===== config.mk =====
export PLATFORM = ihp-sg13g2
export DESIGN_NAME = seu_err_monitor
export DESIGN_NICKNAME = d
export VERILOG_FILES = /design/src/rtl/seu_err_monitor.sv
export SDC_FILE = /design/constraint.sdc
export NUM_CORES = 1
export LEC_CHECK = 0
export BUFFER_PORTS_ARGS = -buffer_cell sg13g2_buf_2
export CORE_MARGIN = 35
export CORE_UTILIZATION = 57
export DETAILED_ROUTE_END_ITERATION = 8
export MAX_ROUTING_LAYER = Metal4
export PLACE_DENSITY = 0.8
export RECOVER_POWER = 50
export SLEW_MARGIN = 10
export SYNTH_ARGS = -nofsm -noshare
export SYNTH_HDL_FRONTEND = slang
export SYNTH_SLANG_ARGS = --single-unit

===== constraint.sdc =====
create_clock -name clk_i -period 1.9 [get_ports clk_i]
set_input_delay 0 -clock clk_i [delete_from_list [all_inputs] [get_ports clk_i]]
set_output_delay 0 -clock clk_i [all_outputs]
set_load 0.02 [all_outputs]

===== src/rtl/seu_err_monitor.sv =====
// SEU error monitor: rising-edge detection of voter corrected/uncorrected error lines,
// saturating event counters, sticky flags, first-uncorrectable capture and an acknowledged level IRQ.
module seu_err_monitor #(
  parameter int N_SRC     = 4,
  parameter int CNT_WIDTH = 16,
  parameter int THRESH    = 8
) (
  input  logic                 clk_i,
  input  logic                 rstn_i,
  input  logic [N_SRC-1:0]     error1_i,
  input  logic [N_SRC-1:0]     error2_i,
  input  logic                 clear_i,
  input  logic                 ack_i,
  output logic [CNT_WIDTH-1:0] cnt1_o,
  output logic [CNT_WIDTH-1:0] cnt2_o,
  output logic [N_SRC-1:0]     sticky1_o,
  output logic [N_SRC-1:0]     sticky2_o,
  output logic                 first_vld_o,
  output logic [4:0]           first_src_o,
  output logic                 irq_o,
  output logic                 sat_o
);

  // Sum width must hold the counter plus a popcount of up to 32 sources without wrapping.
  localparam int SW = ((CNT_WIDTH > 6) ? CNT_WIDTH : 6) + 1;
  localparam logic [SW-1:0] CNT_MAX  = {{(SW-CNT_WIDTH){1'b0}}, {CNT_WIDTH{1'b1}}};
  localparam logic [SW-1:0] THRESH_W = SW'(THRESH);

  typedef enum logic [1:0] {IDLE, ALERT, HOLD} state_t;

  logic [N_SRC-1:0]     err1_prev_q, err2_prev_q;
  logic [N_SRC-1:0]     ev1_q, ev2_q;
  logic [CNT_WIDTH-1:0] cnt1_q, cnt2_q;
  logic [CNT_WIDTH-1:0] cnt1_d, cnt2_d;
  logic [N_SRC-1:0]     sticky1_q, sticky2_q;
  logic                 sat_q;
  logic                 first_vld_q;
  logic [4:0]           first_src_q;
  logic [4:0]           low_idx;
  logic [SW-1:0]        sum1, sum2;
  logic                 ovf1, ovf2;
  logic                 trig;
  state_t               state_q;
  logic                 pend_q;

  function automatic logic [5:0] popcnt(input logic [N_SRC-1:0] v);
    logic [5:0] c;
    c = '0;
    for (int i = 0; i < N_SRC; i++) c = c + {5'b0, v[i]};
    return c;
  endfunction

  always_comb begin
    sum1    = (clear_i ? '0 : {{(SW-CNT_WIDTH){1'b0}}, cnt1_q}) + SW'(popcnt(ev1_q));
    sum2    = (clear_i ? '0 : {{(SW-CNT_WIDTH){1'b0}}, cnt2_q}) + SW'(popcnt(ev2_q));
    ovf1    = (sum1 > CNT_MAX);
    ovf2    = (sum2 > CNT_MAX);
    cnt1_d  = ovf1 ? {CNT_WIDTH{1'b1}} : sum1[CNT_WIDTH-1:0];
    cnt2_d  = ovf2 ? {CNT_WIDTH{1'b1}} : sum2[CNT_WIDTH-1:0];
    // Threshold crossing compares the clamped next value against the current value.
    trig    = (|ev2_q) ||
              (({{(SW-CNT_WIDTH){1'b0}}, cnt1_d} >= THRESH_W) &&
               ({{(SW-CNT_WIDTH){1'b0}}, cnt1_q} <  THRESH_W));
    low_idx = '0;
    for (int i = N_SRC-1; i >= 0; i--) begin
      if (ev2_q[i]) low_idx = 5'(i);
    end
  end

  always_ff @(posedge clk_i or negedge rstn_i) begin
    if (!rstn_i) begin
      err1_prev_q <= '0;
      err2_prev_q <= '0;
      ev1_q       <= '0;
      ev2_q       <= '0;
      cnt1_q      <= '0;
      cnt2_q      <= '0;
      sticky1_q   <= '0;
      sticky2_q   <= '0;
      sat_q       <= 1'b0;
      first_vld_q <= 1'b0;
      first_src_q <= '0;
    end else begin
      err1_prev_q <= error1_i;
      err2_prev_q <= error2_i;
      ev1_q       <= error1_i & ~err1_prev_q;
      ev2_q       <= error2_i & ~err2_prev_q;
      cnt1_q      <= cnt1_d;
      cnt2_q      <= cnt2_d;
      // clear_i restarts accumulation from this cycle's events rather than dropping them.
      sticky1_q   <= (clear_i ? '0 : sticky1_q) | ev1_q;
      sticky2_q   <= (clear_i ? '0 : sticky2_q) | ev2_q;
      sat_q       <= (clear_i ? 1'b0 : sat_q) | ovf1 | ovf2;
      if (clear_i) begin
        first_vld_q <= |ev2_q;
        first_src_q <= low_idx;
      end else if (!first_vld_q && (|ev2_q)) begin
        first_vld_q <= 1'b1;
        first_src_q <= low_idx;
      end
    end
  end

  // HOLD waits for ack release; triggers seen while held are replayed as a new ALERT.
  always_ff @(posedge clk_i or negedge rstn_i) begin
    if (!rstn_i) begin
      state_q <= IDLE;
      pend_q  <= 1'b0;
    end else begin
      case (state_q)
        IDLE:  if (trig) state_q <= ALERT;
        ALERT: if (ack_i) begin
          state_q <= HOLD;
          pend_q  <= 1'b0;
        end
        HOLD: begin
          if (!ack_i) begin
            state_q <= (pend_q || trig) ? ALERT : IDLE;
            pend_q  <= 1'b0;
          end else if (trig) begin
            pend_q  <= 1'b1;
          end
        end
        default: state_q <= IDLE;
      endcase
    end
  end

  assign cnt1_o      = cnt1_q;
  assign cnt2_o      = cnt2_q;
  assign sticky1_o   = sticky1_q;
  assign sticky2_o   = sticky2_q;
  assign sat_o       = sat_q;
  assign first_vld_o = first_vld_q;
  assign first_src_o = first_src_q;
  assign irq_o       = (state_q == ALERT);

endmodule


Word-level counts from Yosys, hierarchy flattened --
Index checks and enable logic that the tools add are counted.
Word-level totals: bits of input ports 12, register bits 66, output and inout bits 48
Cells by class: add/sub/neg operators 8, eq/ne operators 6, reductions and logical operators 11, bitwise logic cells 8, mux-type cells 24, $lt $le $gt $ge 4
Operators with widths (number):
- 16-bit 2-to-1 mux | 4
- 16-bit by 4-bit adder with 17-bit output | 2
- 17-bit by 16-bit greater-than comparator with 1-bit output (second input constant) | 2
- 16-bit by 4-bit >= comparator with 1-bit output (second input constant) | 1
- 16-bit by 4-bit < comparator with 1-bit output (second input constant) | 1
- 5-bit 2-to-1 mux | 3
- 2-bit 2-to-1 mux | 6
- 3-bit by 1-bit adder with 4-bit output | 2
- 4-bit bitwise AND | 2
- 4-bit 2-to-1 mux | 2
- 4-bit inverter | 2
- 4-bit bitwise OR | 2
- 1-bit 2-to-1 mux | 7
- 2-bit by 1-bit adder with 3-bit output | 2
- 2-bit inequality test (second input constant) | 3
- 2-bit case mux with 3 select lines | 1
- 3-bit AND reduction | 2
- 1-bit by 1-bit adder with 2-bit output | 2
- 2-bit nonzero test | 2
- 4-bit OR reduction | 1
- 3-bit inequality test (second input constant) | 1
- 2-bit by 1-bit equality test with 1-bit output (second input constant) | 1
- 2-bit equality test (second input constant) | 1
- 1-bit logical AND | 2
- other kinds (5) | 7

Logic depth before layout (Yosys ltp) --
Gate-level depths: netlist of run 1.
depth after elaboration 13, mapped depth 9, mapped depth without buffers 7

Worst setup path before layout of run 1 --
No wires, ideal clock.
path kind register -> register, from register cnt1_q[4], in the netlist cnt1_o[4], to register pend_q, clock period less this slack 1.406 ns, stages on the path, launching flop included 8, arrival time 1.278 ns, library setup time 0.127 ns, setup slack 0.494 ns, data required time 1.773 ns, buffers on the path 0, cells stage by stage dfrbpq_1 and4_1 and4_1 and3_1 o21ai_1 mux2_2 nor4_2 a21oi_1
Between the ends: longest elaborated chain between the ends 9, elaborated cells between the ends (all ways) 10
Ends and longest elaborated chain:
- start, declared | line 33 | logic [CNT_WIDTH-1:0] cnt1_q, cnt2_q;
- start signal, assigned | line 88 | cnt1_q <= cnt1_d;
- 16-bit 2-to-1 mux * | line 54 | sum1 = (clear_i ? '0 : {{(SW-CNT_WIDTH){1'b0}}, cnt1_q}) + SW'(popcnt(ev1_q));
- 16-bit by 4-bit adder with 17-bit output * | line 54
- 17-bit by 16-bit greater-than comparator with 1-bit output | line 56 | ovf1 = (sum1 > CNT_MAX);
- 16-bit 2-to-1 mux * | line 58 | cnt1_d = ovf1 ? {CNT_WIDTH{1'b1}} : sum1[CNT_WIDTH-1:0];
- named net cnt1_d[14] | line 34 | logic [CNT_WIDTH-1:0] cnt1_d, cnt2_d;
- 16-bit by 4-bit >= comparator with 1-bit output * | line 62 | (({{(SW-CNT_WIDTH){1'b0}}, cnt1_d} >= THRESH_W) &&
- 1-bit logical AND * | line 62
- 1-bit logical OR * | line 61 | trig = (|ev2_q) ||
- 3-bit inequality test (no line) *
- 3-bit AND reduction (no line) *
- end signal, assigned | line 108 | pend_q <= 1'b0;
- end signal, assigned | line 114 | pend_q <= 1'b0;
- end signal, assigned | line 119 | pend_q <= 1'b0;
- end, declared | line 44 | logic pend_q;
The timed path passes the listed nets; every way through them passes the cells marked *. A chain may end at the register's enable or synchronous reset.

Final worst setup path of run 1 --
from register ev1_q[1], to register cnt1_q[8], in the netlist cnt1_o[8]
Between the ends: longest elaborated chain between the ends 6
Ends and longest elaborated chain:
- start, declared | line 32 | logic [N_SRC-1:0] ev1_q, ev2_q;
- start signal, assigned | line 86 | ev1_q <= error1_i & ~err1_prev_q;
- 1-bit by 1-bit adder with 2-bit output * | line 49 | for (int i = 0; i < N_SRC; i++) c = c + {5'b0, v[i]};
- 2-bit by 1-bit adder with 3-bit output * | line 49
- 3-bit by 1-bit adder with 4-bit output * | line 49
- 16-bit by 4-bit adder with 17-bit output * | line 54
- 17-bit by 16-bit greater-than comparator with 1-bit output | line 56
- 16-bit 2-to-1 mux * | line 58
- named net cnt1_d[8] | line 34
Marked as above.

==> flow_metrics.env, run 1 <==
export IMPL_dp_hpwl_um=9680
export IMPL_drc_errors=0
export IMPL_cellPowerDensity_nw_per_um2=483
export IMPL_path_class="flop to flop"
export IMPL_die_area_um2=30400
export IMPL_cts_sinks=63
export IMPL_hold_class="input pin to flop"
export IMPL_netlist_top_cells_area="dfrbpq_1 (50%), a21oi_1 (5.3%), o21ai_1 (5.1%)"
export IMPL_grt_max_degree=17
export IMPL_synth_top_area_share_pct=49.8
export IMPL_synth_ff_type="dfrbpq_1"
export IMPL_cts_tree="built"
export IMPL_crit_path_end_kind="flop"
export IMPL_core_rowCount=26
export IMPL_dieWidth_um=174
export IMPL_critPathSlowestCell="dfrbpq_1"
export IMPL_tns_ns=0
export IMPL_ant_nets=0
export IMPL_drive_above_1_share_pct=9.39
export IMPL_gp_congestion=0.631
export IMPL_setup_viol_count_final=0
export IMPL_critical_path_arrival_ns=1.84
export IMPL_port_buffers=56
export IMPL_cp_start_kind="flop"
export IMPL_cts_buffers=17
export IMPL_io_pins=60
export IMPL_final_common_cell="buf_1"
export IMPL_num_vias=2906
export IMPL_cp_required_ns=2.09
export IMPL_ys_seq_area_share_pct=49.8
export IMPL_critPathTopFamily="simple AND/OR/NAND/NOR gates"
export IMPL_rsz0062_at_grt="false"
export IMPL_crit_chain="xor2_1, xnor2_1, or3_2, nand2_1, nand4_1, or3_1, buf_1, o21ai_1"
export IMPL_diodes=0
export IMPL_cts_resized_gates=0
export IMPL_fin_crit_ns=1.65
export IMPL_maxCapViolCount=0
export IMPL_drt_total_wl_um=12300
export IMPL_drt_iter0_drc=137
export IMPL_vias_per_cell=6.07
export IMPL_syn_area_per_cell_um2=16.5
export IMPL_skew_ns=0.00292
export IMPL_drt_pass1_iter_count=4
export IMPL_peakVddDrop_mv=5.51
export IMPL_wire_per_inst_um=25.8
export IMPL_cts_root_buf="buf_4"
export IMPL_track_usage_pct=7.67
export IMPL_violations="fanout limit"
export IMPL_die_h_um=174
export IMPL_hold_viol_final=0
export IMPL_mostFrequentLayoutCells="buf_1 (70), dfrbpq_1 (63), a21oi_1 (36)"
export IMPL_clockBufferDepth=2
export IMPL_critPathBufInv=1
export IMPL_setup_ws_ns=0.251
export IMPL_clk_pin_slew_ns=0.03
export IMPL_slew_violations=0
export IMPL_drv_fanout=1
export IMPL_worst_pin_slew_ns=0.306
export IMPL_grt_pass1_vias=2972
export IMPL_grt_first_pass_wirelength_um=19500
export IMPL_synthCells=376
export IMPL_relSlewSlack_pct=87.8
export IMPL_worstHoldStart="error2_i[2]"
export IMPL_cts_setup_buffers=0
export IMPL_yosys_register_bits=63
export IMPL_reg2reg_from="ev1_q[1]"
export IMPL_initial_utilization_pct=60.5
export IMPL_finalCritPeriodShare_pct=86.8
export IMPL_cts_hold_buffers=10
export IMPL_netlist_area_um2=6200
export IMPL_overflow=0
export IMPL_max_stage_delay_ns=0.25
export IMPL_ys_types=37
export IMPL_area_delta_synth_final_pct=17.8
export IMPL_worstPathMaxFanout=8
export IMPL_taps=0
export IMPL_yosysTopAreaCell="dfrbpq_1"
export IMPL_nets=492
export IMPL_cts_htree_levels=4
export IMPL_cp_startpoint="ev1_q[1]"
export IMPL_p_leak_nw=227
export IMPL_coreArea_um2=10200
export IMPL_yosys_warnings=1
export IMPL_grt_antenna_before_repair=0
export IMPL_clk_latency_ns=0.33
export IMPL_dp_slack_ns=0.282
export IMPL_max_freq_ghz=0.606
export IMPL_status="finished with violations"
==> cells by family (layout without fill, tap and decap cells) <==
logic type,count (synthesis),count (layout),share of synthesized area [%]
AO/OA/AOI/OAI,87,87,13.7
XOR/XNOR,24,24,5.62
buffers and inverters,32,133,3.66
flip-flops,63,63,49.8
multiplexers,8,8,2.43
other,1,3,0.117
AND/OR/NAND/NOR,161,161,24.7
==> area by class of cell <==
| type | instances | area, um2 |
|---|---|---|
| fillers | 491 | 2940 |
| repair buffers | 96 | 816 |
| multi-input cells | 280 | 2880 |
| inverters | 19 | 103 |
| clock inverters | 1 | 5.44 |
| flip-flops and latches | 63 | 3090 |
| clock buffers | 17 | 392 |
| tie cells | 3 | 21.8 |
==> worst register-to-register path: stages (launching register included) <==
cell and delay, ns:
dfrbpq_1 0.25, xor2_1 0.23, xnor2_1 0.19, or3_2 0.22, nand2_1 0.07, nand4_1 0.11
or3_1 0.22, buf_1 0.15, o21ai_1 0.06
==> state kept, by name, summed over array words and instances, names as in the netlist <==
register	count
cnt1_o	16
cnt2_o	16
err1_prev_q	4
err2_prev_q	4
ev1_q	4
ev2_q	4
first_src_o	2
first_vld_o	1
pend_q	1
sat_o	1
state_q	2
sticky1_o	4
sticky2_o	4
==> power by group <==
group | switching, W | internal (W)
sequential | 0.0000849 | 0.00194
combinational | 0.000303 | 0.000211
clock | 0.000352 | 0.000634
==> layer usage <==
layer	routed length, um	global-route usage, %	share of wire [%]	up-vias
Metal1	-	-	-	1558
Metal2	6420	13.2	52	1298
Metal3	5640	9.12	46	50
Metal4	282	0.299	2.3	0
Metal5	0	-	0	-
==> stage by stage <==
step / hold WS [ns] / cell area, um2 / utilization [%] / cells / power, W
final: 0.136 / 7300 / 71.3 / 479 / 0.00352
after global routing: 0.113 / 7300 / 71.3 / 479 / 0.00367
after CTS: 0.120 / 7380 / 72.0 / 479 / 0.00356
after detailed placement: 0.0973 / 6810 / 66.6 / 451 / 0.00255
after global placement: 0.0967 / 6810 / 66.6 / 451 / 0.00254
after floorplan: 0.0322 / 6210 / - / 378 / 0.00237
==> cell usage after synthesis, types with 2 or more instances <==
library cell,instances
nor4_2,4
mux2_1,5
nor3_1,12
nor2_1,25
and4_1,4
buf_1,8
or3_1,4
nand2_1,28
mux2_2,3
xor2_1,6
inv_1,19
nor4_1,2
or4_1,2
nand2b_1,8
a21o_1,13
nand3b_1,3
or2_1,4
nor2b_1,23
dfrbpq_1,63
nand3_1,16
o21ai_1,35
and2_1,7
a21oi_1,36
and3_1,3
xnor2_1,18
buf_2,3
nand4_1,12
==> path summary, 6_finish.rpt <==
| check | endpoint | slack, ns | cells after the start |
|---|---|---|---|
| setup / recovery | cnt1_o[8] | 0.25 | 8 |
| hold / removal | err2_prev_q[2] | 0.14 | 2 |
| setup reg to reg | cnt1_o[8] | 0.25 | 8 |
| hold reg to reg | ev1_q[1] | 0.23 | 1 |
| max in group asynchronous | cnt1_o[13] | 0.92 | 5 |
| min in group asynchronous | cnt2_o[4] | 0.33 | 2 |
Power figures use the tool's default switching activity.
==> inputs of run 2 (changes only) <==
--- a/config.mk
+++ b/config.mk
@@ -7,10 +7,10 @@
 export LEC_CHECK = 0
 export BUFFER_PORTS_ARGS = -buffer_cell sg13g2_buf_2
 export CORE_MARGIN = 35
-export CORE_UTILIZATION = 57
+export CORE_UTILIZATION = 51
 export DETAILED_ROUTE_END_ITERATION = 8
 export MAX_ROUTING_LAYER = Metal4
-export PLACE_DENSITY = 0.8
+export PLACE_DENSITY = 0.75
 export RECOVER_POWER = 50
 export SLEW_MARGIN = 10
 export SYNTH_ARGS = -nofsm -noshare
==> constraint.sdc (replaced) <==
create_clock -name clk_i -period 1.5 [get_ports clk_i]
set_input_delay 0 -clock clk_i [delete_from_list [all_inputs] [get_ports clk_i]]
set_output_delay 0 -clock clk_i [all_outputs]
set_load 0.02 [all_outputs]
==> run 2 against run 1 <==
  * The run still ends with fanout limit unresolved
  * Power is 29% higher
  * Wire length is 7.2% higher
  * Hold slack worse by 0.056 ns
  * Sequential power is 26% higher
  * Flip-flop and latch count stayed put
  * Critical path depth is 1 lower
  * Clock power is 28% higher
  * Critical endpoint is now cnt2_o[14]
==> flow_metrics.env, run 2 (synthesis gave the netlist of run 1 again) <==
export IMPL_top_layer="Metal4"
export IMPL_rsz0062_at_grt="true"
export IMPL_grt_first_pass_wirelength_um=20600
export IMPL_cp_required_ns=1.72
export IMPL_port_buffers=56
export IMPL_taps=0
export IMPL_track_usage_pct=7.56
export IMPL_path_class="flop to flop"
export IMPL_overflow=0
export IMPL_gp_congestion=0.626
export IMPL_nets=524
export IMPL_setup_viol_count_final=0
export IMPL_cts_buffers=17
export IMPL_clk_latency_ns=0.33
export IMPL_stdcell_count=511
export IMPL_drt_pass1_iter_count=4
export IMPL_cts_sinks=63
export IMPL_initial_utilization_pct=53.3
export IMPL_coreArea_um2=11600
export IMPL_die_h_um=180
export IMPL_drt_iter0_drc=95
export IMPL_grt_max_degree=17
export IMPL_cellPowerDensity_nw_per_um2=593
export IMPL_grt_antenna_before_repair=0
export IMPL_worst_pin_slew_ns=0.242
export IMPL_metal3_length_um=5700
export IMPL_critical_path_arrival_ns=1.64
export IMPL_maxCapViolCount=0
export IMPL_status="finished with violations"
export IMPL_vias_per_cell=6.06
export IMPL_cts_htree_levels=4
export IMPL_final_util_pct=66.1
export IMPL_dr_wl_metal4_um=364
export IMPL_clk_pin_slew_ns=0.03
export IMPL_slew_violations=0
export IMPL_violations="fanout limit"
export IMPL_final_common_cell="dfrbpq_1"
export IMPL_wire_per_inst_um=25.9
export IMPL_placedCellCount=473
export IMPL_dp_hpwl_um=10400
export IMPL_core_rowCount=28
export IMPL_cts_tree="built"
export IMPL_ant_nets=0
export IMPL_peakVddDrop_mv=7.19
export IMPL_num_vias=3097
export IMPL_drc_errors=0
export IMPL_hold_viol_final=0
export IMPL_p_total_w=0.00456
export IMPL_finalCritPeriodShare_pct=94.8
export IMPL_cp_start_kind="flop"
export IMPL_diodes=0
export IMPL_drive_above_1_share_pct=19.6
export IMPL_cts_root_buf="buf_4"
export IMPL_mostFrequentLayoutCells="dfrbpq_1 (62), buf_2 (57), buf_1 (56)"
export IMPL_area_delta_synth_final_pct=24.2
export IMPL_placed_area_um2=6980
export IMPL_fin_crit_ns=1.42
export IMPL_crit_path_end_kind="flop"
export IMPL_io_pins=60
export IMPL_skew_ns=0.00303
export IMPL_metal2_length_um=7170
export IMPL_clockBufferDepth=2
export IMPL_fillCellCount=565
export IMPL_worstPathMaxFanout=5
export IMPL_die_area_um2=32500
export IMPL_drt_total_wl_um=13200
export IMPL_max_freq_ghz=0.703
export IMPL_p_leak_nw=296
export IMPL_grt_pass1_vias=3095
export IMPL_hold_class="input pin to asynchronous set/reset pin"
export IMPL_relSlewSlack_pct=90.4
export IMPL_dieWidth_um=180
export IMPL_drv_fanout=1
export IMPL_fin_area_um2=7690
## run 2: changes by cell type in the layout (fill, tap and decap cells not counted), sizes merged
| cell | delta |
|---|---|
| buf | +32 |
## run 2: final cells by class
| type | count | area (um2) | area share, % |
|---|---|---|---|
| flip-flops and latches | 63 | 3090 | 40.1 |
| tie cells | 3 | 21.8 | 0.283 |
| clock inverters | 1 | 5.44 | 0.0707 |
| inverters | 19 | 103 | 1.34 |
| multi-input cells | 280 | 2920 | 37.9 |
| repair buffers | 128 | 1170 | 15.2 |
| clock buffers | 17 | 392 | 5.09 |
## run 2: layer usage
layer   up-vias  global-route usage [%]
Metal1     1620                       -
Metal2     1401                    13.9
Metal3       76                    8.54
Metal4        0                  0.0395
Metal5        -                       -
## run 2: worst paths after layout
kind | slack, ns | from | endpoint | cells past startpoint
max | 0.08 | cnt2_o[3] | cnt2_o[14] | 7
min in group clk_i | 0.13 | error1_i[0] | err1_prev_q[0] | 2
min | 0.08 | rstn_i | cnt2_o[3] | 2
max reg2reg | 0.08 | cnt2_o[3] | cnt2_o[14] | 7
max in group asynchronous | 1.05 | rstn_i | cnt1_o[5] | 3
min reg2reg | 0.22 | err1_prev_q[3] | ev1_q[3] | 1
## run 2: per-stage QoR
step           setup WS, ns  setup TNS (ns)  hold slack [ns]
2_1_floorplan        0.0945               0           0.0322
3_3_place_gp         0.0424               0           0.0963
3_5_place_dp        -0.0125         -0.0232           0.0972
4_1_cts              0.0125               0           0.0346
5_1_grt             -0.0249         -0.0958           0.0957
6_report             0.0781               0           0.0802
## run 2: critical path: stages (launching register included)
cell	delay [ns]
dfrbpq_1	0.23
nand4_1	0.17
nor3_2	0.16
and3_1	0.21
nand4_1	0.16
nor2b_2	0.11
nand3_1	0.12
mux2_1	0.15
## run 2: timing repair
action                     4_1_cts  5_1_grt
pin swaps                        0       12
setup buffers                    0       10
hold endpoints to repair        19        0
resized for setup                1       17
hold buffers                    10        0
gates cloned                     0        0
setup endpoints to repair        5       28
## run 2: power by group
group          switching [W]  internal, W  total, W
registers          0.0000977      0.00246   0.00255
clock network       0.000459     0.000804   0.00126
logic               0.000422     0.000324  0.000746
total               0.000978      0.00358   0.00456
